The PDK used here is ASAP7 with modified .lib files: the timing, capacitance and power values were changed, while the .lef, .gds and wire RC files are unchanged. All results below are for the modified .lib, and differ from what the original PDK gives.

[config.mk]
export PLATFORM = asap7
export DESIGN_NAME = fifo_reader
export DESIGN_NICKNAME = d
export VERILOG_FILES = /design/src/rtl/fifo_reader.sv
export SDC_FILE = /design/constraint.sdc
export NUM_CORES = 1
export LEC_CHECK = 0
export BUFFER_PORTS_ARGS = -buffer_cell BUFx4_ASAP7_75t_R
export CORE_MARGIN = 1
export CORE_UTILIZATION = 35
export CORNER = TC
export DETAILED_ROUTE_END_ITERATION = 8
export PLACE_DENSITY = 0.64
export SLEW_MARGIN = 20
export SYNTH_ARGS = -nofsm -noshare
export SYNTH_HDL_FRONTEND = slang
export SYNTH_SLANG_ARGS = --single-unit
export TC_NLDM_LIB_FILES = /design/modified/asap7sc7p5t_AO_RVT_TT_nldm_211120.lib /design/modified/asap7sc7p5t_INVBUF_RVT_TT_nldm_220122.lib /design/modified/asap7sc7p5t_OA_RVT_TT_nldm_211120.lib /design/modified/asap7sc7p5t_SIMPLE_RVT_TT_nldm_211120.lib /design/modified/asap7sc7p5t_SEQ_RVT_TT_nldm_220123.lib
[constraint.sdc]
# times in ps, capacitances in fF
create_clock -name clk -period 239 [get_ports clk]
set_input_delay 23.9 -clock clk [delete_from_list [all_inputs] [get_ports clk]]
set_output_delay 23.9 -clock clk [all_outputs]
set_load 1 [all_outputs]
[src/rtl/fifo_reader.sv]
// fifo_reader: read-side controller for the synchronous fifo block.
// It issues rd_en to the FIFO, absorbs the one-cycle registered read latency,
// and presents words on a valid/ready stream through a 2-entry buffer.
// This gives one word per cycle when downstream is ready, and backpressure
// never overruns the buffer.
// Optional feature: define FIFO_READER_CNT_EN to build the delivered-word
// counter on word_count. When it is undefined, word_count is tied to zero.
module fifo_reader #(
    parameter int DATA_WIDTH = 8,
    parameter int CNT_WIDTH  = 16
) (
    input  logic                  clk,
    input  logic                  rst,
    input  logic                  en,
    input  logic                  fifo_empty,
    input  logic [DATA_WIDTH-1:0] fifo_dout,
    output logic                  fifo_rd_en,
    output logic                  m_valid,
    input  logic                  m_ready,
    output logic [DATA_WIDTH-1:0] m_data,
    output logic [CNT_WIDTH-1:0]  word_count,
    output logic                  busy
);

    // Buffer occupancy states
    localparam logic [1:0] OCC_EMPTY = 2'd0;
    localparam logic [1:0] OCC_ONE   = 2'd1;
    localparam logic [1:0] OCC_FULL  = 2'd2;

    logic [1:0]            occ_q;
    logic [1:0]            occ_d;
    logic                  inflight_q;
    logic                  inflight_d;
    logic [DATA_WIDTH-1:0] buf0_q;     // head entry
    logic [DATA_WIDTH-1:0] buf0_d;
    logic [DATA_WIDTH-1:0] buf1_q;     // second entry
    logic [DATA_WIDTH-1:0] buf1_d;

    logic                  valid_s;
    logic                  pop_s;
    logic [2:0]            committed_s; // words buffered or in flight after this cycle's pop
    logic                  rd_en_s;

    // The head word is visible whenever anything is buffered.
    assign valid_s = (occ_q != OCC_EMPTY);
    assign pop_s   = valid_s && m_ready;

    // Count buffered and in-flight words, net of this cycle's pop.
    // A pop implies at least one buffered word, so the subtraction cannot underflow.
    assign committed_s = {1'b0, occ_q} + {2'b00, inflight_q} - {2'b00, pop_s};

    // A read is issued only if its word is guaranteed a slot in the buffer.
    // It is never issued against an empty FIFO, and never while reset is held.
    assign rd_en_s = rst && en && !fifo_empty && (committed_s < 3'd2);

    assign fifo_rd_en = rd_en_s;
    assign m_valid    = valid_s;
    assign m_data     = buf0_q;
    assign busy       = valid_s || inflight_q;

    // An issued read makes its data arrive, and be captured, on the next cycle.
    always_comb begin
        inflight_d = rd_en_s;
    end

    // Buffer next state: capture the in-flight word at the tail and shift on pop.
    always_comb begin
        occ_d  = occ_q;
        buf0_d = buf0_q;
        buf1_d = buf1_q;
        case (occ_q)
            OCC_EMPTY: begin
                if (inflight_q) begin
                    buf0_d = fifo_dout;
                    occ_d  = OCC_ONE;
                end else begin
                    occ_d  = OCC_EMPTY;
                end
            end
            OCC_ONE: begin
                if (inflight_q && pop_s) begin
                    buf0_d = fifo_dout;
                    occ_d  = OCC_ONE;
                end else if (inflight_q) begin
                    buf1_d = fifo_dout;
                    occ_d  = OCC_FULL;
                end else if (pop_s) begin
                    occ_d  = OCC_EMPTY;
                end else begin
                    occ_d  = OCC_ONE;
                end
            end
            OCC_FULL: begin
                // Capture without pop cannot happen here: the read gate
                // refuses a read that would need a third slot.
                if (pop_s) begin
                    buf0_d = buf1_q;
                    if (inflight_q) begin
                        buf1_d = fifo_dout;
                        occ_d  = OCC_FULL;
                    end else begin
                        occ_d  = OCC_ONE;
                    end
                end else begin
                    occ_d = OCC_FULL;
                end
            end
            default: begin
                occ_d = OCC_EMPTY;
            end
        endcase
    end

    // State registers. Reset discards buffered and in-flight words.
    always_ff @(posedge clk or negedge rst) begin
        if (!rst) begin
            occ_q      <= OCC_EMPTY;
            inflight_q <= 1'b0;
            buf0_q     <= {DATA_WIDTH{1'b0}};
            buf1_q     <= {DATA_WIDTH{1'b0}};
        end else begin
            occ_q      <= occ_d;
            inflight_q <= inflight_d;
            buf0_q     <= buf0_d;
            buf1_q     <= buf1_d;
        end
    end

`ifdef FIFO_READER_CNT_EN
    logic [CNT_WIDTH-1:0] cnt_q;
    logic [CNT_WIDTH-1:0] cnt_d;

    // Delivered-word counter. It advances on every pop and wraps naturally.
    always_comb begin
        if (pop_s) begin
            cnt_d = cnt_q + {{(CNT_WIDTH-1){1'b0}}, 1'b1};
        end else begin
            cnt_d = cnt_q;
        end
    end

    // Counter register.
    always_ff @(posedge clk or negedge rst) begin
        if (!rst) begin
            cnt_q <= {CNT_WIDTH{1'b0}};
        end else begin
            cnt_q <= cnt_d;
        end
    end

    assign word_count = cnt_q;
`else
    assign word_count = {CNT_WIDTH{1'b0}};
`endif

endmodule
[asap7_excerpts/config.mk]
# From asap7/config.mk (excerpt)
# The design's config.mk overrides what is set with ?=.
export DONT_USE_CELLS          = *x1p*_ASAP7* *xp*_ASAP7*
export DONT_USE_CELLS          += SDF* ICG*
export IO_PLACER_H             ?= M4
export IO_PLACER_V             ?= M5
export MIN_ROUTING_LAYER       ?= M2
export MIN_CLK_ROUTING_LAYER   ?= M4
export MAX_ROUTING_LAYER       ?= M7
[asap7_excerpts/tech.lef]
# From asap7/lef/asap7_tech_1x_201209.lef (excerpt)
LAYER M2
  TYPE ROUTING ;
  DIRECTION HORIZONTAL ;
  WIDTH 0.018 ;
  PITCH 0.045 0.036 ;
END M2
LAYER M3
  TYPE ROUTING ;
  DIRECTION VERTICAL ;
  PITCH 0.036 ;
  WIDTH 0.018 ;
END M3
LAYER M4
  TYPE ROUTING ;
  DIRECTION HORIZONTAL ;
  PITCH 0.048 ;
  WIDTH 0.024 ;
END M4
LAYER M5
  TYPE ROUTING ;
  DIRECTION VERTICAL ;
  PITCH 0.048 ;
  WIDTH 0.024 ;
END M5
LAYER M6
  TYPE ROUTING ;
  DIRECTION HORIZONTAL ;
  PITCH 0.064 ;
  WIDTH 0.032 ;
END M6
LAYER M7
  TYPE ROUTING ;
  DIRECTION VERTICAL ;
  PITCH 0.064 ;
  WIDTH 0.032 ;
  TYPE ROUTING ;
  DIRECTION VERTICAL ;
END M7
# From asap7/lef/asap7sc7p5t_28_R_1x_220121a.lef (excerpt)
SITE asap7sc7p5t
  CLASS CORE ;
  SIZE 0.054 BY 0.270 ;
END asap7sc7p5t
[asap7_excerpts/setRC.tcl]
# From asap7/setRC.tcl (excerpt)
# Resistance in kohm and capacitance in fF, per um of wire. Final timing uses extracted values instead.
set_layer_rc -layer M2 -resistance 4.62311E-02 -capacitance 1.84542E-01
set_layer_rc -layer M3 -resistance 3.63251E-02 -capacitance 1.53955E-01
set_layer_rc -layer M4 -resistance 2.03083E-02 -capacitance 1.89434E-01
set_layer_rc -layer M5 -resistance 1.93005E-02 -capacitance 1.71593E-01
set_layer_rc -layer M6 -resistance 1.18619E-02 -capacitance 1.76146E-01
set_layer_rc -layer M7 -resistance 1.25311E-02 -capacitance 1.47030E-01
set_wire_rc -signal -resistance 3.23151E-02 -capacitance 1.73323E-01
set_wire_rc -clock -resistance 5.13971E-02 -capacitance 1.44549E-01
[asap7_excerpts/modified/cells.lib]
/* modified .lib: these are not the original PDK's values */
/* Excerpt of the modified library that the flow read. Cells: for some kinds of gate, the type with
   the most instances after synthesis (run 1). Some cells of the worst setup path after layout (run
   1) are included. Some of that path's arcs have their delay table, with only the index points near
   the path's slews and loads. Where several tables fit an arc's edges, the slowest sets its delay;
   tables that set no delay on this path are left out. Further tables are examples, with their first
   few index points only. All files have the units and conditions of the first. Everything else is
   left out. */
/* /design/modified/asap7sc7p5t_AO_RVT_TT_nldm_211120.lib (modified) */
library (asap7sc7p5t_AO_RVT_TT_nldm_211120) {
  delay_model : table_lookup;
  capacitive_load_unit (1,ff);
  leakage_power_unit : "1pW";
  time_unit : "1ps";
  voltage_unit : "1V";
  input_threshold_pct_fall : 50;
  input_threshold_pct_rise : 50;
  nom_voltage : 0.7;
  output_threshold_pct_fall : 50;
  output_threshold_pct_rise : 50;
  slew_lower_threshold_pct_fall : 10;
  slew_lower_threshold_pct_rise : 10;
  slew_upper_threshold_pct_fall : 90;
  slew_upper_threshold_pct_rise : 90;
  lu_table_template (delay_template_7x7_x1) {
    variable_1 : input_net_transition;
    variable_2 : total_output_net_capacitance;
  }
  power_lut_template (power_template_7x7_x1) {
    variable_1 : input_transition_time;
    variable_2 : total_output_net_capacitance;
  }
  cell (AO21x1_ASAP7_75t_R) {
    area : 0.08748;
    leakage_power () {
      value : 134.68;
    }
    pin (Y) {
      direction : output;
      function : "(A1 * A2) + (B)";
      timing () {
        related_pin : "A2";
        timing_sense : positive_unate;
        timing_type : combinational;
        cell_fall (delay_template_7x7_x1) {
          index_1 ("10, 20, 40");
          index_2 ("0.72, 1.44");
          values ( \
            "26.214, 30.1099", \
            "30.1068, 33.992", \
            "36.4762, 40.5282" \
          );
        }
      }
      timing () {
        related_pin : "B";
        timing_sense : positive_unate;
        timing_type : combinational;
        when : "(!A1 * A2)";
        cell_fall (delay_template_7x7_x1) {
          index_1 ("5, 10, 20");
          index_2 ("0.72, 1.44");
          values ( \
            "26.8449, 30.7809", \
            "28.4553, 32.3918", \
            "31.7564, 35.6667" \
          );
        }
      }
      internal_power () {
        related_pin : "B";
        when : "(!A1 * !A2)";
        rise_power (power_template_7x7_x1) {
          index_1 ("5, 10, 20");
          index_2 ("0.72, 1.44, 2.88");
          values ( \
            "0.0798469, 0.0830495, 0.0856715", \
            "0.0765605, 0.0795822, 0.0823006", \
            "0.0733404, 0.0758872, 0.0793176" \
          );
        }
      }
    }
    pin (A1) {
      direction : input;
      capacitance : 0.578266;
    }
    pin (A2) {
      direction : input;
      capacitance : 0.592821;
    }
    pin (B) {
      direction : input;
      capacitance : 0.593566;
    }
  }
}
/* /design/modified/asap7sc7p5t_INVBUF_RVT_TT_nldm_220122.lib (modified) */
library (asap7sc7p5t_INVBUF_RVT_TT_nldm_211120) {
  lu_table_template (delay_template_7x7_x1) {
    variable_1 : input_net_transition;
    variable_2 : total_output_net_capacitance;
  }
  power_lut_template (power_template_7x7_x1) {
    variable_1 : input_transition_time;
    variable_2 : total_output_net_capacitance;
  }
  cell (BUFx2_ASAP7_75t_R) {
    area : 0.0729;
    leakage_power () {
      value : 245.567;
    }
    pin (Y) {
      direction : output;
      function : "A";
      internal_power () {
        related_pin : "A";
        rise_power (power_template_7x7_x1) {
          index_1 ("5, 10");
          index_2 ("1.44, 2.88, 5.76");
          values ( \
            "0.133821, 0.14022, 0.145999", \
            "0.131014, 0.136882, 0.143426" \
          );
        }
      }
    }
    pin (A) {
      direction : input;
      capacitance : 0.587707;
    }
  }
  cell (BUFx3_ASAP7_75t_R) {
    area : 0.08748;
    pin (Y) {
      direction : output;
      function : "A";
      timing () {
        related_pin : "A";
        timing_sense : positive_unate;
        timing_type : combinational;
        cell_fall (delay_template_7x7_x1) {
          index_1 ("20, 40");
          index_2 ("1.44, 2.88");
          values ( \
            "18.2787, 20.1162", \
            "23.4297, 25.3628" \
          );
        }
      }
    }
    pin (A) {
      direction : input;
      capacitance : 0.692549;
    }
  }
  cell (BUFx4f_ASAP7_75t_R) {
    area : 0.11664;
    pin (Y) {
      direction : output;
      function : "A";
      timing () {
        related_pin : "A";
        timing_sense : positive_unate;
        timing_type : combinational;
        cell_fall (delay_template_7x7_x1) {
          index_1 ("10, 20");
          index_2 ("2.88, 5.76, 11.52");
          values ( \
            "16.0756, 18.5083, 22.8414", \
            "19.041, 21.5309, 25.8533" \
          );
        }
      }
    }
    pin (A) {
      direction : input;
      capacitance : 1.10461;
    }
  }
  cell (INVx1_ASAP7_75t_R) {
    area : 0.04374;
    leakage_power () {
      value : 71.6223;
    }
    pin (Y) {
      direction : output;
      function : "!A";
      timing () {
        related_pin : "A";
        timing_sense : negative_unate;
        timing_type : combinational;
        cell_rise (delay_template_7x7_x1) {
          index_1 ("5, 10, 20");
          index_2 ("0.72, 1.44");
          values ( \
            "4.835, 6.88887", \
            "6.08955, 8.13113", \
            "8.11524, 10.688" \
          );
        }
      }
    }
    pin (A) {
      direction : input;
      capacitance : 0.60133;
    }
  }
}
/* /design/modified/asap7sc7p5t_OA_RVT_TT_nldm_211120.lib (modified) */
library (asap7sc7p5t_OA_RVT_TT_nldm_211120) {
  lu_table_template (delay_template_7x7_x1) {
    variable_1 : input_net_transition;
    variable_2 : total_output_net_capacitance;
  }
  cell (OA211x2_ASAP7_75t_R) {
    area : 0.11664;
    leakage_power () {
      value : 198.058;
    }
    pin (Y) {
      direction : output;
      function : "(A1 * B * C) + (A2 * B * C)";
      timing () {
        related_pin : "A1";
        timing_sense : positive_unate;
        timing_type : combinational;
        cell_rise (delay_template_7x7_x1) {
          index_1 ("5, 10");
          index_2 ("1.44, 2.88, 5.76");
          values ( \
            "24.7467, 28.6851, 35.2605", \
            "26.0722, 30.0154, 36.5831" \
          );
        }
      }
    }
    pin (A1) {
      direction : input;
      capacitance : 0.644281;
    }
    pin (A2) {
      direction : input;
      capacitance : 0.682319;
    }
    pin (B) {
      direction : input;
      capacitance : 0.519832;
    }
    pin (C) {
      direction : input;
      capacitance : 0.533879;
    }
  }
}
/* /design/modified/asap7sc7p5t_SIMPLE_RVT_TT_nldm_211120.lib (modified) */
library (asap7sc7p5t_SIMPLE_RVT_TT_nldm_211120) {
  lu_table_template (delay_template_7x7_x1) {
    variable_1 : input_net_transition;
    variable_2 : total_output_net_capacitance;
  }
  cell (AND3x1_ASAP7_75t_R) {
    area : 0.08748;
    leakage_power () {
      value : 149.125;
    }
    pin (Y) {
      direction : output;
      function : "(A * B * C)";
    }
    pin (A) {
      direction : input;
      capacitance : 0.60155;
    }
    pin (B) {
      direction : input;
      capacitance : 0.564075;
    }
    pin (C) {
      direction : input;
      capacitance : 0.563336;
    }
  }
  cell (AND4x1_ASAP7_75t_R) {
    area : 0.10206;
    pin (Y) {
      direction : output;
      function : "(A * B * C * D)";
      timing () {
        related_pin : "A";
        timing_sense : positive_unate;
        timing_type : combinational;
        cell_fall (delay_template_7x7_x1) {
          index_1 ("10, 20");
          index_2 ("0.72, 1.44, 2.88");
          values ( \
            "12.8651, 15.0331, 18.9848", \
            "15.5896, 17.7588, 21.7195" \
          );
        }
      }
    }
    pin (A) {
      direction : input;
      capacitance : 0.606512;
    }
    pin (B) {
      direction : input;
      capacitance : 0.563571;
    }
    pin (C) {
      direction : input;
      capacitance : 0.56029;
    }
    pin (D) {
      direction : input;
      capacitance : 0.579135;
    }
  }
  cell (NAND2x1_ASAP7_75t_R) {
    area : 0.08748;
    leakage_power () {
      value : 100.359;
    }
    pin (Y) {
      direction : output;
      function : "(!A) + (!B)";
      timing () {
        related_pin : "A";
        timing_sense : negative_unate;
        timing_type : combinational;
        cell_rise (delay_template_7x7_x1) {
          index_1 ("5, 10, 20");
          index_2 ("0.72, 1.44");
          values ( \
            "7.57528, 9.73915", \
            "8.82752, 11.0624", \
            "11.498, 13.6908" \
          );
        }
      }
    }
    pin (A) {
      direction : input;
      capacitance : 1.15851;
    }
    pin (B) {
      direction : input;
      capacitance : 1.15869;
    }
  }
  cell (NOR2x1_ASAP7_75t_R) {
    area : 0.08748;
    leakage_power () {
      value : 136.224;
    }
    pin (Y) {
      direction : output;
      function : "(!A * !B)";
      timing () {
        related_pin : "A";
        timing_sense : negative_unate;
        timing_type : combinational;
        cell_rise (delay_template_7x7_x1) {
          index_1 ("5, 10");
          index_2 ("0.72, 1.44");
          values ( \
            "9.4011, 12.243", \
            "10.9242, 13.7885" \
          );
        }
      }
    }
    pin (A) {
      direction : input;
      capacitance : 1.11151;
    }
    pin (B) {
      direction : input;
      capacitance : 1.12907;
    }
  }
  cell (TIEHIx1_ASAP7_75t_R) {
    area : 0.04374;
    leakage_power () {
      value : 1.04343;
    }
    pin (H) {
      direction : output;
      function : "1";
    }
  }
}
/* /design/modified/asap7sc7p5t_SEQ_RVT_TT_nldm_220123.lib (modified) */
library (asap7sc7p5t_SEQ_RVT_TT_nldm_220123) {
  lu_table_template (delay_template_7x7) {
    variable_1 : input_net_transition;
    variable_2 : total_output_net_capacitance;
  }
  power_lut_template (passive_power_template_7x1) {
    variable_1 : input_transition_time;
  }
  cell (DFFASRHQNx1_ASAP7_75t_R) {
    area : 0.37908;
    leakage_power () {
      value : 571.339;
    }
    pin (QN) {
      direction : output;
      function : "IQN";
      timing () {
        related_pin : "CLK";
        timing_sense : non_unate;
        timing_type : rising_edge;
        cell_fall (delay_template_7x7) {
          index_1 ("10, 20, 40");
          index_2 ("0.72, 1.44, 2.88, 5.76");
          values ( \
            "63.2125, 70.0337, 80.6661, 96.3782", \
            "67.1407, 73.9638, 84.5983, 100.313", \
            "73.7605, 80.5918, 91.2295, 106.949" \
          );
        }
      }
    }
    pin (CLK) {
      direction : input;
      capacitance : 0.467528;
      internal_power () {
        when : "(!D * !RESETN * !SETN * !QN)";
        rise_power (passive_power_template_7x1) {
          index_1 ("5, 10");
          values ( \
            "0.285705, 0.282596" \
          );
        }
      }
    }
    pin (D) {
      direction : input;
      capacitance : 0.567296;
    }
    pin (RESETN) {
      direction : input;
      capacitance : 0.747188;
    }
    pin (SETN) {
      direction : input;
      capacitance : 1.09024;
    }
    ff (IQN,IQNN) {
      clear : "!SETN";
      clocked_on : "CLK";
      next_state : "!D";
      preset : "!RESETN";
    }
  }
}
(results with the modified .lib)
# Use of the excerpt's cells after synthesis (run 1)
# lib_cell n area_um2
set synth_cells_by_type {}
lappend synth_cells_by_type {INVx1 20 0.875}
lappend synth_cells_by_type {DFFASRHQNx1 19 7.203}
lappend synth_cells_by_type {AO21x1 18 1.575}
lappend synth_cells_by_type {BUFx2 18 1.312}
lappend synth_cells_by_type {OA211x2 8 0.933}
lappend synth_cells_by_type {AND3x1 8 0.700}
lappend synth_cells_by_type {NOR2x1 8 0.700}
lappend synth_cells_by_type {BUFx3 2 0.175}
lappend synth_cells_by_type {NAND2x1 2 0.175}
lappend synth_cells_by_type {AND4x1 1 0.102}
lappend synth_cells_by_type {TIEHIx1 1 0.044}
lappend synth_cells_by_type {{types not in the excerpt (12)} 23 2.770}
lappend synth_cells_by_type {{all cells} 128 16.563}

# Worst setup path after layout (run 1), arc by arc
# Extracted parasitics: loads include the wires, and delays are computed at the effective capacitance, not at the whole load.
dict set report layout_path_start {
  kind {register to output}
  launch_clk_at_ps 38.0
}
# lib_cell arc edge_in_out input_wire_delay_ps input_transition_ps fanout load_fF cell_delay_ps
set layout_path_arcs {}
lappend layout_path_arcs {DFFASRHQNx1 CLK->QN rise->fall 0.0 28.4 2 1.49 77.1}
lappend layout_path_arcs {BUFx3 A->Y fall->fall 0.1 32.7 4 2.87 23.4}
lappend layout_path_arcs {AO21x1 B->Y fall->fall 0.1 9.9 1 0.75 28.6}
lappend layout_path_arcs {AO21x1 A2->Y fall->fall 0.1 12.9 1 0.72 27.3}
lappend layout_path_arcs {AND4x1 A->Y fall->fall 0.1 12.6 2 1.84 16.8}
lappend layout_path_arcs {BUFx4f A->Y fall->fall 0.1 13.2 1 1.24 15.6}
dict set report layout_path_end {
  arrival_ps 227.4
  t_required_ps 215.1
  slack_ps -12.3
}

(results with the modified .lib)
==> impl_metrics.sql, run 1 <==
INSERT INTO impl_metrics (metric_group, metric, value, unit) VALUES
('pwr', 'leakagePower', '26.5', 'nW'),
('synthesis', 'synth_cells', '128', ''),
('pwr', 'peakVddDrop', '1.96', 'mV'),
('worst_setup_path', 'crit_path_max_fanout', '4', ''),
('drt', 'route.layer.m2.wl', '126', 'um'),
('grt', 'grt_max_degree', '20', ''),
('placed_design', 'globalplace.congestion', '0.491', ''),
('finish', 'stdcell_count', '234', ''),
('synthesis', 'yosysWarningCount', '1', ''),
('finish', 'num-nets-final', '198', ''),
('floorplanning', 'floorplan.initialDensity', '36.1', '%'),
('floorplanning', 'die_h', '8.88', 'um'),
('hold_path', 'worst_hold_path_type', 'input port to flip-flop', ''),
('worst_setup_path', 'critical_path_class', 'flip-flop to primary output', ''),
('timing', 'fin_ws', '-12.3', 'ps'),
('drt', 'first_iter_violations', '55', ''),
('worst_setup_path', 'cp_slowest_cell', 'DFFASRHQNx1', ''),
('grt', 'grt_remaining_overflow', '0', ''),
('worst_setup_path', 'path_cells', 'BUFx3, AO21x1, AO21x1, AND4x1, BUFx4f', ''),
('timing', 'slew_margin_rel', '77.1', '%'),
('drt', 'drc', '0', ''),
('clocking', 'clock-root-buffer', 'BUFx2', ''),
('timing', 'layout_min_cycle_time', '251', 'ps'),
('floorplanning', 'fp.dieW', '8.88', 'um'),
('clocking', 'count_of_clock_tree_sinks', '19', ''),
('finish', 'layout_cell_share_with_drive_strength_beyond_1', '39.7', '%'),
('drt', 'route.final.wire_length', '323', 'um'),
('finish', 'leading_cell_type_in_the_layout_fill_and_taps_excluded', 'BUFx4', ''),
('floorplanning', 'placementRows', '25', ''),
('timing', 'setup_repair_after_global_routing_missed_its_margin', 'true', ''),
('timing', 'clock.fmax', '3.98', 'GHz'),
('floorplanning', 'design.die.area', '78.8', 'sq um'),
('synthesis', 'synth_area', '16.6', 'sq um'),
('worst_setup_path', 'startpoint_type', 'flip-flop', ''),
('pwr', 'design_power_total', '0.268', 'mW'),
('synthesis', 'synth_sequential_area_ratio', '43.5', '%'),
('clocking', 'htreeDepth', '1', ''),
('clocking', 'cts-buffers-inserted', '3', ''),
('placed_design', 'buffer_ports.inserted', '23', ''),
('timing', 'setup-violations-final', '10', ''),
('drt', 'wirelength_per_cell', '1.38', 'um'),
('worst_setup_path', 'cp.required', '215', 'ps'),
('worst_setup_path', 'cp_data_arrival_time', '227', 'ps'),
('run_status', 'violations_in_the_final_reports', 'negative setup slack', ''),
('run_status', 'status', 'finished, violations left', ''),
('worst_setup_path', 'regToRegStartpoint', 'occ_q[0]', ''),
('drt', 'detailroute.wirelength.m4', '35', 'um'),
('synthesis', 'number_of_register_bits_inferred_by_synthesis', '19', ''),
('worst_setup_path', 'timing.critical_path.mode_cell', 'AO21x1', ''),
('placed_design', 'post-place-cells', '222', ''),
('floorplanning', 'design.portCount', '40', ''),
('timing', 'setup-tns-final', '-58.9', 'ps'),
('worst_setup_path', 'timing.critical_path.to_type', 'primary output', ''),
('synthesis', 'synth_top_cell_area_share', '43.5', '%'),
('grt', 'via_count_of_the_first_global_routing_pass', '1198', ''),
('drt', 'ant_nets', '0', ''),
('clocking', 'worst_skew_pair.late_latency', '38', 'ps'),
('grt', 'gr-usage-all-layers', '5.32', '%'),
('clocking', 'clock_tree_from_tritoncts', 'built', ''),
('synthesis', 'synthesis.area_per_instance', '0.129', 'sq um'),
('worst_setup_path', 'path_buf_inv', '2', ''),
('drt', 'detailedRoute.firstPassIterationCount', '2', ''),
('clocking', 'worst_setup_hold_path_clk_slew', '28', 'ps'),
('pwr', 'cellPowerDensity', '12100', 'nW/um^2'),
('finish', 'layout_common_cells', '22 x BUFx4, 20 x INVx1, 19 x DFFASRHQNx1, 19 x TIEHIx1, 18 x AO21x1', ''),
('timing', 'tightestPinTransition', '73.2', 'ps'),
('placed_design', 'sum_of_net_half_perimeters_after_detailed_placement', '234', 'um'),
('timing', 'final-hold-violation-count', '0', ''),
('worst_setup_path', 'critical_path.startpoint', 'occ_q[1]', ''),
('drt', 'via_count', '1207', ''),
('worst_setup_path', 'timing.critical_path.slowest_cell_delay', '77', 'ps');
[final timing paths]
path                         endpoint  slack [ps]  depth (start not counted)
min                          occ_q[1]           5                          3
max                        fifo_rd_en         -12                          5
max in group asynchronous   buf1_q[4]         202                          3
min reg2reg                 buf1_q[7]          77                          1
max reg2reg                 m_data[4]          -9                          7
min in group asynchronous   m_data[2]          13                          3
[tightest hold or removal path, stage by stage]
cell	delay, ps
BUFx2	11
BUFx4	21
OAI22x1	9
[layer usage]
layer	part of all wire (%)	GRT usage, %	up-vias
M7	0	0	-
M6	0	0	0
M5	4.0	1.94	0
M4	11	2.48	17
M3	46	9.71	67
M2	39	12.0	645
M1	-	-	478
[flip-flops by register name, summed over array words and instances, names as in the netlist]
name	cells
occ_q	2
m_data	8
buf1_q	8
inflight_q	1
[Yosys cell counts]
| cell type | instances |
|---|---|
| NOR3x1 | 1 |
| AO22x2 | 1 |
| OAI21x1 | 2 |
| AND2x4 | 1 |
| NAND2x1 | 2 |
| AO21x1 | 18 |
| OA211x2 | 8 |
| BUFx6f | 2 |
| BUFx2 | 18 |
| NOR2x1 | 8 |
| BUFx12f | 1 |
| INVx1 | 20 |
| AOI21x1 | 2 |
| BUFx3 | 2 |
| AND2x2 | 1 |
| TIEHIx1 | 1 |
| AND3x1 | 8 |
| OAI22x1 | 1 |
| AO21x2 | 8 |
| TIELOx1 | 1 |
| OA21x2 | 2 |
| AND4x1 | 1 |
| DFFASRHQNx1 | 19 |
[layout make-up]
type                    instances  area (sq um)
repair buffers                 42          4.01
flip-flops and latches         19          7.20
clock buffers                   4         0.292
well taps                      50          1.46
fillers                       256          23.9
inverters                      20         0.875
multi-input cells              64          6.71
tie cells                      35          1.53
[through the flow]
step           instance area [sq um]  hold slack (ps)  worst slack (ps)  utilization [%]
3_5_place_dp                    20.8             24.5              5.09             45.3
2_1_floorplan                   18.0           -0.860             0.490                -
6_report                        22.1             5.13             -12.3             48.1
5_1_grt                         22.1             3.63             -21.5             48.1
3_3_place_gp                    20.8             24.3              7.22             45.3
4_1_cts                         21.7             3.97             -13.0             47.3
[logic make-up (layout without fill, tap and decap cells)]
logic type	after synthesis	after routing	synth area share, %
simple gates	22	22	12.5
flops	19	19	43.5
other cells	2	35	0.528
buf+inv	43	66	17.6
compound gates	42	42	25.9
[timing repair]
item	in CTS	in global routing
hold buffers	4	0
pin swaps	2	3
resized for setup	2	5
setup buffers	3	0
setup endpoints to repair	1	17
gates cloned	0	1
hold endpoints to repair	21	0
[power breakdown]
part	leakage, nW	internal [mW]	switching, mW
sequential	6.18	0.114	0.0156
combinational	19.9	0.0501	0.0453
clock	0.491	0.0132	0.0293
total	26.5	0.177	0.0902
Power figures use the tool's default switching activity.
==> inputs of run 2 (changes only) <==
ABC_AREA = 1   (was default)
PLACE_DENSITY = 0.63   (was 0.64)
clock period = 220 ps   (was 239 ps; I/O delays follow)
(results with the modified .lib)
==> run 2 against run 1 <==
Compared with the run above:
- the run still ends with negative setup slack unresolved
- sequential power rose by 7%
- critical path depth did not move
- final area rose by 23%
- via count rose by 13%
- routed wire length rose by 9.9%
==> impl_metrics.sql, run 2 <==
INSERT INTO impl_metrics (metric_group, metric, value, unit) VALUES
('finish', 'leading_cell_type_in_the_layout_fill_and_taps_excluded', 'NAND2x1', ''),
('timing', 'fin_ws', '-4.63', 'ps'),
('drt', 'route.final.wire_length', '355', 'um'),
('timing', 'final-hold-violation-count', '0', ''),
('synthesis', 'postSynth.asyncResetShare', '100', '%'),
('synthesis', 'synth_top_cell_area_share', '35.3', '%'),
('grt', 'gr-usage-all-layers', '5.02', '%'),
('synthesis', 'synth_cells', '157', ''),
('floorplanning', 'design.portCount', '40', ''),
('placed_design', 'detailed_place.area', '24.5', 'sq um'),
('timing', 'tightestPinTransition', '70.2', 'ps'),
('floorplanning', 'placementRows', '27', ''),
('worst_setup_path', 'critical_path_class', 'flip-flop to primary output', ''),
('grt', 'grt_max_degree', '20', ''),
('synthesis', 'yosysUniqueCellTypes', '21', ''),
('pwr', 'leakagePower', '31.9', 'nW'),
('timing', 'layout_min_cycle_time', '225', 'ps'),
('finish', 'antenna-diode-count', '0', ''),
('pwr', 'peakVddDrop', '2.24', 'mV'),
('finish', 'fillers', '318', ''),
('timing', 'report.final.slew_viol_count', '0', ''),
('placed_design', 'post-place-cells', '253', ''),
('drt', 'via_count', '1360', ''),
('grt', 'gr-usage-m2', '10.4', '%'),
('finish', 'num-nets-final', '238', ''),
('clocking', 'clk_path_buf_depth', '2', ''),
('synthesis', 'postSynth.topFlopCell', 'DFFASRHQNx1', ''),
('placed_design', 'globalplace.congestion', '0.501', ''),
('clocking', 'clock_tree_from_tritoncts', 'built', ''),
('floorplanning', 'floorplan.initialDensity', '37.0', '%'),
('grt', 'grt_util_m3', '9.81', '%'),
('worst_setup_path', 'cp.required', '198', 'ps'),
('clocking', 'cts-buffers-inserted', '3', ''),
('synthesis', 'number_of_register_bits_inferred_by_synthesis', '19', ''),
('timing', 'final.period_utilization', '102', '%'),
('worst_setup_path', 'worst_r2r_path_depth', '7', ''),
('drt', 'drc', '0', ''),
('timing', 'slew_margin_rel', '78.1', '%'),
('floorplanning', 'core', '55.1', 'sq um'),
('drt', 'first_iter_violations', '20', ''),
('grt', 'via_count_of_the_first_global_routing_pass', '1329', ''),
('drt', 'mean_number_of_vias_per_cell', '4.89', ''),
('synthesis', 'synthMostInstantiatedCell', 'NAND2x1', ''),
('synthesis', 'yosysWarningCount', '1', ''),
('pwr', 'cellPowerDensity', '12300', 'nW/um^2'),
('run_status', 'status', 'finished, violations left', ''),
('flow_run', 'drv_cap', '0', ''),
('synthesis', 'synth.cells.most_frequent', '62 x NAND2x1, 19 x DFFASRHQNx1, 18 x INVx1', ''),
('placed_design', 'sum_of_net_half_perimeters_after_detailed_placement', '266', 'um'),
('synthesis', 'synth_sequential_area_ratio', '35.3', '%'),
('worst_setup_path', 'crit_path_max_fanout', '4', ''),
('drt', 'ant_nets', '0', ''),
('finish', 'syn_to_final_growth', '33.6', '%'),
('floorplanning', 'die_h', '9.63', 'um'),
('timing', 'hold_ws', '8.59', 'ps'),
('hold_path', 'worst_hold_path_type', 'input port to async pin', ''),
('finish', 'layout_cell_share_with_drive_strength_beyond_1', '31.3', '%'),
('finish', 'non_filler_cell_area_final', '27.3', 'sq um'),
('synthesis', 'synth_top_area_cell', 'DFFASRHQNx1', ''),
('run_status', 'violations_in_the_final_reports', 'negative setup slack', ''),
('synthesis', 'synthesis.area_per_instance', '0.130', 'sq um'),
('worst_setup_path', 'path_cells', 'BUFx6f, OAI21x1, NAND2x1, AND3x4, BUFx6f', ''),
('timing', 'setup-violations-final', '1', ''),
('floorplanning', 'design.die.area', '92.8', 'sq um'),
('finish', 'stdcell_count', '278', ''),
('clocking', 'worst_skew_pair.late_latency', '38', 'ps'),
('clocking', 'htreeDepth', '1', ''),
('worst_setup_path', 'regToRegStartpoint', 'occ_q[0]', ''),
('worst_setup_path', 'startpoint_type', 'flip-flop', ''),
('worst_setup_path', 'timing.critical_path.slowest_cell_delay', '77', 'ps'),
('grt', 'globalRoute.busiestLayer', 'M2', ''),
('synthesis', 'synthTopCellsByArea', 'DFFASRHQNx1 35%, NAND2x1 27%, NAND3x1 7.9%', ''),
('clocking', 'worst_setup_hold_path_clk_slew', '28', 'ps'),
('worst_setup_path', 'cp_slowest_cell', 'DFFASRHQNx1', ''),
('grt', 'grt_first_pass_wirelength', '583', 'um'),
('floorplanning', 'fp.dieW', '9.63', 'um'),
('worst_setup_path', 'timing.critical_path.to', 'fifo_rd_en', ''),
('grt', 'grt_use_m4', '1.72', '%'),
('worst_setup_path', 'rr_endpoint', 'buf1_q[0]', ''),
('grt', 'grt_remaining_overflow', '0', ''),
('timing', 'clock.fmax', '4.45', 'GHz'),
('worst_setup_path', 'reg2reg_slack', '7', 'ps'),
('drt', 'wirelength_per_cell', '1.28', 'um'),
('drt', 'detailedRoute.firstPassIterationCount', '2', ''),
('clocking', 'clock-root-buffer', 'BUFx2', ''),
('worst_setup_path', 'cp_data_arrival_time', '203', 'ps'),
('finish', 'layout_common_cells', '59 x NAND2x1, 21 x BUFx4, 19 x DFFASRHQNx1, 19 x TIEHIx1, 18 x INVx1', ''),
('clocking', 'count_of_clock_tree_sinks', '19', ''),
('placed_design', 'buffer_ports.inserted', '23', ''),
('worst_setup_path', 'timing.critical_path.to_type', 'primary output', ''),
('timing', 'skew', '3.18', 'ps'),
('worst_setup_path', 'critical_path.startpoint', 'occ_q[0]', ''),
('timing', 'setup_repair_after_global_routing_missed_its_margin', 'true', ''),
('placed_design', 'place_worst_setup_slack', '18.0', 'ps'),
('synthesis', 'synth_area', '20.4', 'sq um'),
('worst_setup_path', 'timing.critical_path.mode_cell', 'BUFx6f', '');
-- run 2: cell count changes after synthesis, moves of 7 or more --
cell,delta
AO21x1,-17
AO21x2,-8
NAND3x1,+10
OR3x1,+8
OA211x2,-8
NOR2x1,-7
NAND2x1,+60
-- run 2: metrics by stage --
stage	power (mW)	utilization [%]	TNS, ps
after CTS	0.330	47.5	-12.8
final	0.334	49.4	-4.63
after global routing	0.349	49.4	-19.1
after floorplan	0.244	-	0
after detailed placement	0.276	44.5	0
after global placement	0.275	44.5	0
-- run 2: kinds of logic (layout without fill, tap and decap cells) --
group	Yosys count	count (layout)	synth area share [%]
buffers and inverters	41	74	15.7
AOI/OAI and AO/OA	3	3	1.57
and+or+nand+nor	92	93	47.0
DFF	19	19	35.3
other	2	35	0.429
-- run 2: worst min-delay path by stage --
stage                             from          to  slack [ps]  depth (start not counted)
after floorplan                    rst   buf1_q[0]          -3                          0
after global placement             rst   buf1_q[3]          22                          1
after detailed placement           rst   buf1_q[3]          22                          1
after CTS                   fifo_empty  inflight_q           6                          4
after global routing      fifo_dout[7]   buf1_q[7]           6                          4
final                              rst   buf1_q[0]           9                          3
-- run 2: layer usage --
metal | routed length (um) | up-vias
M4 | 30 | 25
M1 | - | 551
M7 | 0 | -
M3 | 163 | 66
M2 | 134 | 718
M6 | 0 | 0
M5 | 27 | 0
-- run 2: area by class of cell --
class,count,area (sq um),share of cell area [%]
multi-input combinational,96,10.3,37.9
sequential,19,7.20,26.4
timing repair buffer,48,4.88,17.9
tap,54,1.57,5.78
tie,35,1.53,5.62
inverter,22,1.43,5.24
clock buffer,4,0.292,1.07
-- run 2: power by group --
| part | internal (mW) | total, mW | switching, mW |
|---|---|---|---|
| clock network | 0.0144 | 0.0467 | 0.0324 |
| logic | 0.0643 | 0.148 | 0.0841 |
| registers | 0.127 | 0.139 | 0.0117 |
-- run 2: repair_timing --
item                                    CTS  global route
setup buffers                             4             6
cloned                                    0             1
endpoints found under the setup margin    2             8
hold endpoints to repair                 27             0
hold buffers                             10             0
pin swaps                                 1             6
resized for setup                         7             9
-- run 2: worst max-delay path, delay by kind of cell, from the launching register on --
kind / cells / cell delay [ps]
AO/OA/AOI/OAI: 1 / 20
buffers and inverters: 2 / 37
AND/OR/NAND/NOR: 2 / 30
flip-flops: 1 / 77
==> inputs of run 3 (changes only) <==
HOLD_SLACK_MARGIN = 15.0   (was default)
(results with the modified .lib)
==> run 3 against run 2 <==
Compared with the run above:
- the run still ends with negative setup slack unresolved
- clock skew down 0.10 ps
- sequential power is essentially flat
- via count grew 2.7%
- combinational power barely moved
- clock-buffer cell count unchanged
- first-iteration DRC count up 5.0%
- die area stayed put
- flip-flop and latch count unchanged
- clock power barely moved
- largest cell class unchanged
- largest power group unchanged
==> impl_metrics.sql, run 3 (synthesized netlist as in run 2, its figures left out) <==
INSERT INTO impl_metrics (metric_group, metric, value, unit) VALUES
('placed_design', 'sum_of_net_half_perimeters_after_detailed_placement', '266', 'um'),
('floorplanning', 'design.portCount', '40', ''),
('timing', 'final.period_utilization', '102', '%'),
('pwr', 'power_share_of_the_sequential_group', '41.2', '%'),
('clocking', 'clock-root-buffer', 'BUFx2', ''),
('finish', 'antenna-diode-count', '0', ''),
('hold_path', 'hold_start', 'm_ready', ''),
('drt', 'detailedRoute.firstPassIterationCount', '2', ''),
('pwr', 'cellPowerDensity', '12000', 'nW/um^2'),
('grt', 'grt_remaining_overflow', '0', ''),
('worst_setup_path', 'timing.critical_path.mode_cell', 'BUFx6f', ''),
('drt', 'route.final.wire_length', '366', 'um'),
('drt', 'via_count', '1397', ''),
('finish', 'fillers', '326', ''),
('drt', 'ant_nets', '0', ''),
('pwr', 'p_switching', '0.129', 'mW'),
('drt', 'wirelength_per_cell', '1.27', 'um'),
('finish', 'layout_common_cells', '59 x NAND2x1, 25 x BUFx2, 21 x BUFx4', ''),
('clocking', 'worst_setup_hold_path_clk_slew', '28', 'ps'),
('finish', 'leading_cell_type_in_the_layout_fill_and_taps_excluded', 'NAND2x1', ''),
('timing', 'setup_repair_after_global_routing_missed_its_margin', 'true', ''),
('placed_design', 'globalplace.congestion', '0.501', ''),
('floorplanning', 'floorplan.initialDensity', '37.0', '%'),
('worst_setup_path', 'timing.critical_path.to_type', 'primary output', ''),
('timing', 'skew', '3.08', 'ps'),
('worst_setup_path', 'critical_path_class', 'flip-flop to primary output', ''),
('floorplanning', 'placementRows', '27', ''),
('worst_setup_path', 'startpoint_type', 'flip-flop', ''),
('finish', 'finalCoreUtilization', '50.9', '%'),
('worst_setup_path', 'regToRegStartpoint', 'occ_q[0]', ''),
('drt', 'first_iter_violations', '21', ''),
('clocking', 'clk_path_buf_depth', '2', ''),
('timing', 'layout_min_cycle_time', '225', 'ps'),
('timing', 'fin_ws', '-4.58', 'ps'),
('clocking', 'count_of_clock_tree_sinks', '19', ''),
('timing', 'tightestPinTransition', '71.1', 'ps'),
('worst_setup_path', 'cp_data_arrival_time', '203', 'ps'),
('finish', 'sequential_cell_area', '7.20', 'sq um'),
('grt', 'via_count_of_the_first_global_routing_pass', '1393', ''),
('finish', 'multi_input_gate_area', '10.3', 'sq um'),
('finish', 'syn_to_final_growth', '37.5', '%'),
('worst_setup_path', 'cp.required', '198', 'ps'),
('floorplanning', 'design.die.area', '92.8', 'sq um'),
('placed_design', 'buffer_ports.inserted', '23', ''),
('pwr', 'leakagePower', '33.3', 'nW'),
('grt', 'gr-usage-all-layers', '5.17', '%'),
('finish', 'layout_cell_share_with_drive_strength_beyond_1', '34.5', '%'),
('drt', 'mean_number_of_vias_per_cell', '4.83', ''),
('clocking', 'worst_skew_pair.late_latency', '38', 'ps'),
('placed_design', 'place_worst_setup_slack', '18.0', 'ps'),
('worst_setup_path', 'path_cells', 'BUFx6f, OAI21x1, NAND2x1, AND3x4, BUFx6f', ''),
('run_status', 'status', 'finished, violations left', ''),
('timing', 'hold_ws', '18.4', 'ps'),
('timing', 'clock.fmax', '4.45', 'GHz'),
('clocking', 'clock_tree_from_tritoncts', 'built', ''),
('finish', 'num-nets-final', '249', ''),
('hold_path', 'worst_hold_path_type', 'input port to flip-flop', ''),
('worst_setup_path', 'critical_path.startpoint', 'occ_q[0]', ''),
('pwr', 'p_clk_share', '13.9', '%'),
('floorplanning', 'die_h', '9.63', 'um'),
('clocking', 'cts-buffers-inserted', '3', ''),
('grt', 'grt_first_pass_wirelength', '604', 'um'),
('pwr', 'design_power_total', '0.337', 'mW'),
('floorplanning', 'fp.dieW', '9.63', 'um'),
('timing', 'slew_margin_rel', '77.8', '%'),
('clocking', 'htreeDepth', '1', ''),
('timing', 'final-hold-violation-count', '0', ''),
('worst_setup_path', 'cp_slowest_cell', 'DFFASRHQNx1', ''),
('grt', 'grt_max_degree', '20', ''),
('pwr', 'p_sw_share', '38.4', '%'),
('run_status', 'violations_in_the_final_reports', 'negative setup slack', ''),
('timing', 'setup-violations-final', '1', ''),
('flow_run', 'drv_cap', '0', ''),
('floorplanning', 'core', '55.1', 'sq um'),
('pwr', 'power_report.internal_total', '0.208', 'mW'),
('pwr', 'peakVddDrop', '2.18', 'mV'),
('worst_setup_path', 'crit_path_max_fanout', '4', ''),
('drt', 'drc', '0', ''),
('timing', 'report.final.slew_viol_count', '0', ''),
('worst_setup_path', 'timing.critical_path.slowest_cell_delay', '77', 'ps'),
('pwr', 'p_comb_share', '44.9', '%');
-- run 3: changes by cell type in the layout (fill, tap and decap cells not counted), sizes merged --
cell and change:
BUF +11
-- run 3: worst max-delay path, delay by kind of cell (launching register included) --
| family | cells | cell delay (ps) |
|---|---|---|
| flip-flops | 1 | 77 |
| buffers and inverters | 2 | 37 |
| AND/OR/NAND/NOR | 2 | 30 |
| AO/OA/AOI/OAI | 1 | 20 |
-- run 3: per-layer routing --
| layer | vias to the layer above | wire length, um | GRT usage [%] |
|---|---|---|---|
| M1 | 573 | - | - |
| M2 | 733 | 133 | 10.5 |
| M3 | 66 | 176 | 10.5 |
| M4 | 25 | 30 | 1.72 |
| M5 | 0 | 25 | 2.51 |
| M6 | 0 | 0 | 0 |
| M7 | - | 0 | 0 |
-- run 3: stage by stage --
step	area (sq um)	cells	setup TNS, ps
final	28.1	289	-4.58
after global placement	24.5	253	0
after floorplan	21.8	190	0
after global routing	28.1	289	-19.2
after detailed placement	24.5	253	0
after CTS	27.0	282	-12.8
-- run 3: final timing paths --
| path | slack (ps) | end | depth (start not counted) |
|---|---|---|---|
| max | -5 | fifo_rd_en | 5 |
| min | 18 | occ_q[0] | 4 |
| max reg2reg | 7 | buf1_q[3] | 7 |
| min reg2reg | 70 | m_data[6] | 3 |
| max in group asynchronous | 174 | m_data[1] | 4 |
| min in group asynchronous | 22 | buf1_q[3] | 4 |
-- run 3: final cells by class --
type                            count  area share [%]
Clock buffer                        4            1.04
Sequential cell                    19            25.7
Tap cell                           54            5.61
Multi-Input combinational cell     96            36.9
Timing Repair Buffer               59            20.3
Inverter                           22            5.09
Tie cell                           35            5.46
-- run 3: timing repair --
action	4_1_cts	5_1_grt
hold buffers	21	0
setup buffers	4	6
pin swaps	1	6
gates resized for setup	7	9
setup endpoints to repair	2	8
endpoints found under the hold margin	36	0
cloned	0	1
-- run 3: power groups by stage --
stage | clock [mW] | combinational (mW) | sequential [mW]
floorplan | 0 | 0.103 | 0.141
global placement | 0 | 0.134 | 0.141
detailed placement | 0 | 0.134 | 0.142
CTS | 0.0487 | 0.145 | 0.139
global route | 0.0514 | 0.160 | 0.140
finish | 0.0469 | 0.151 | 0.139
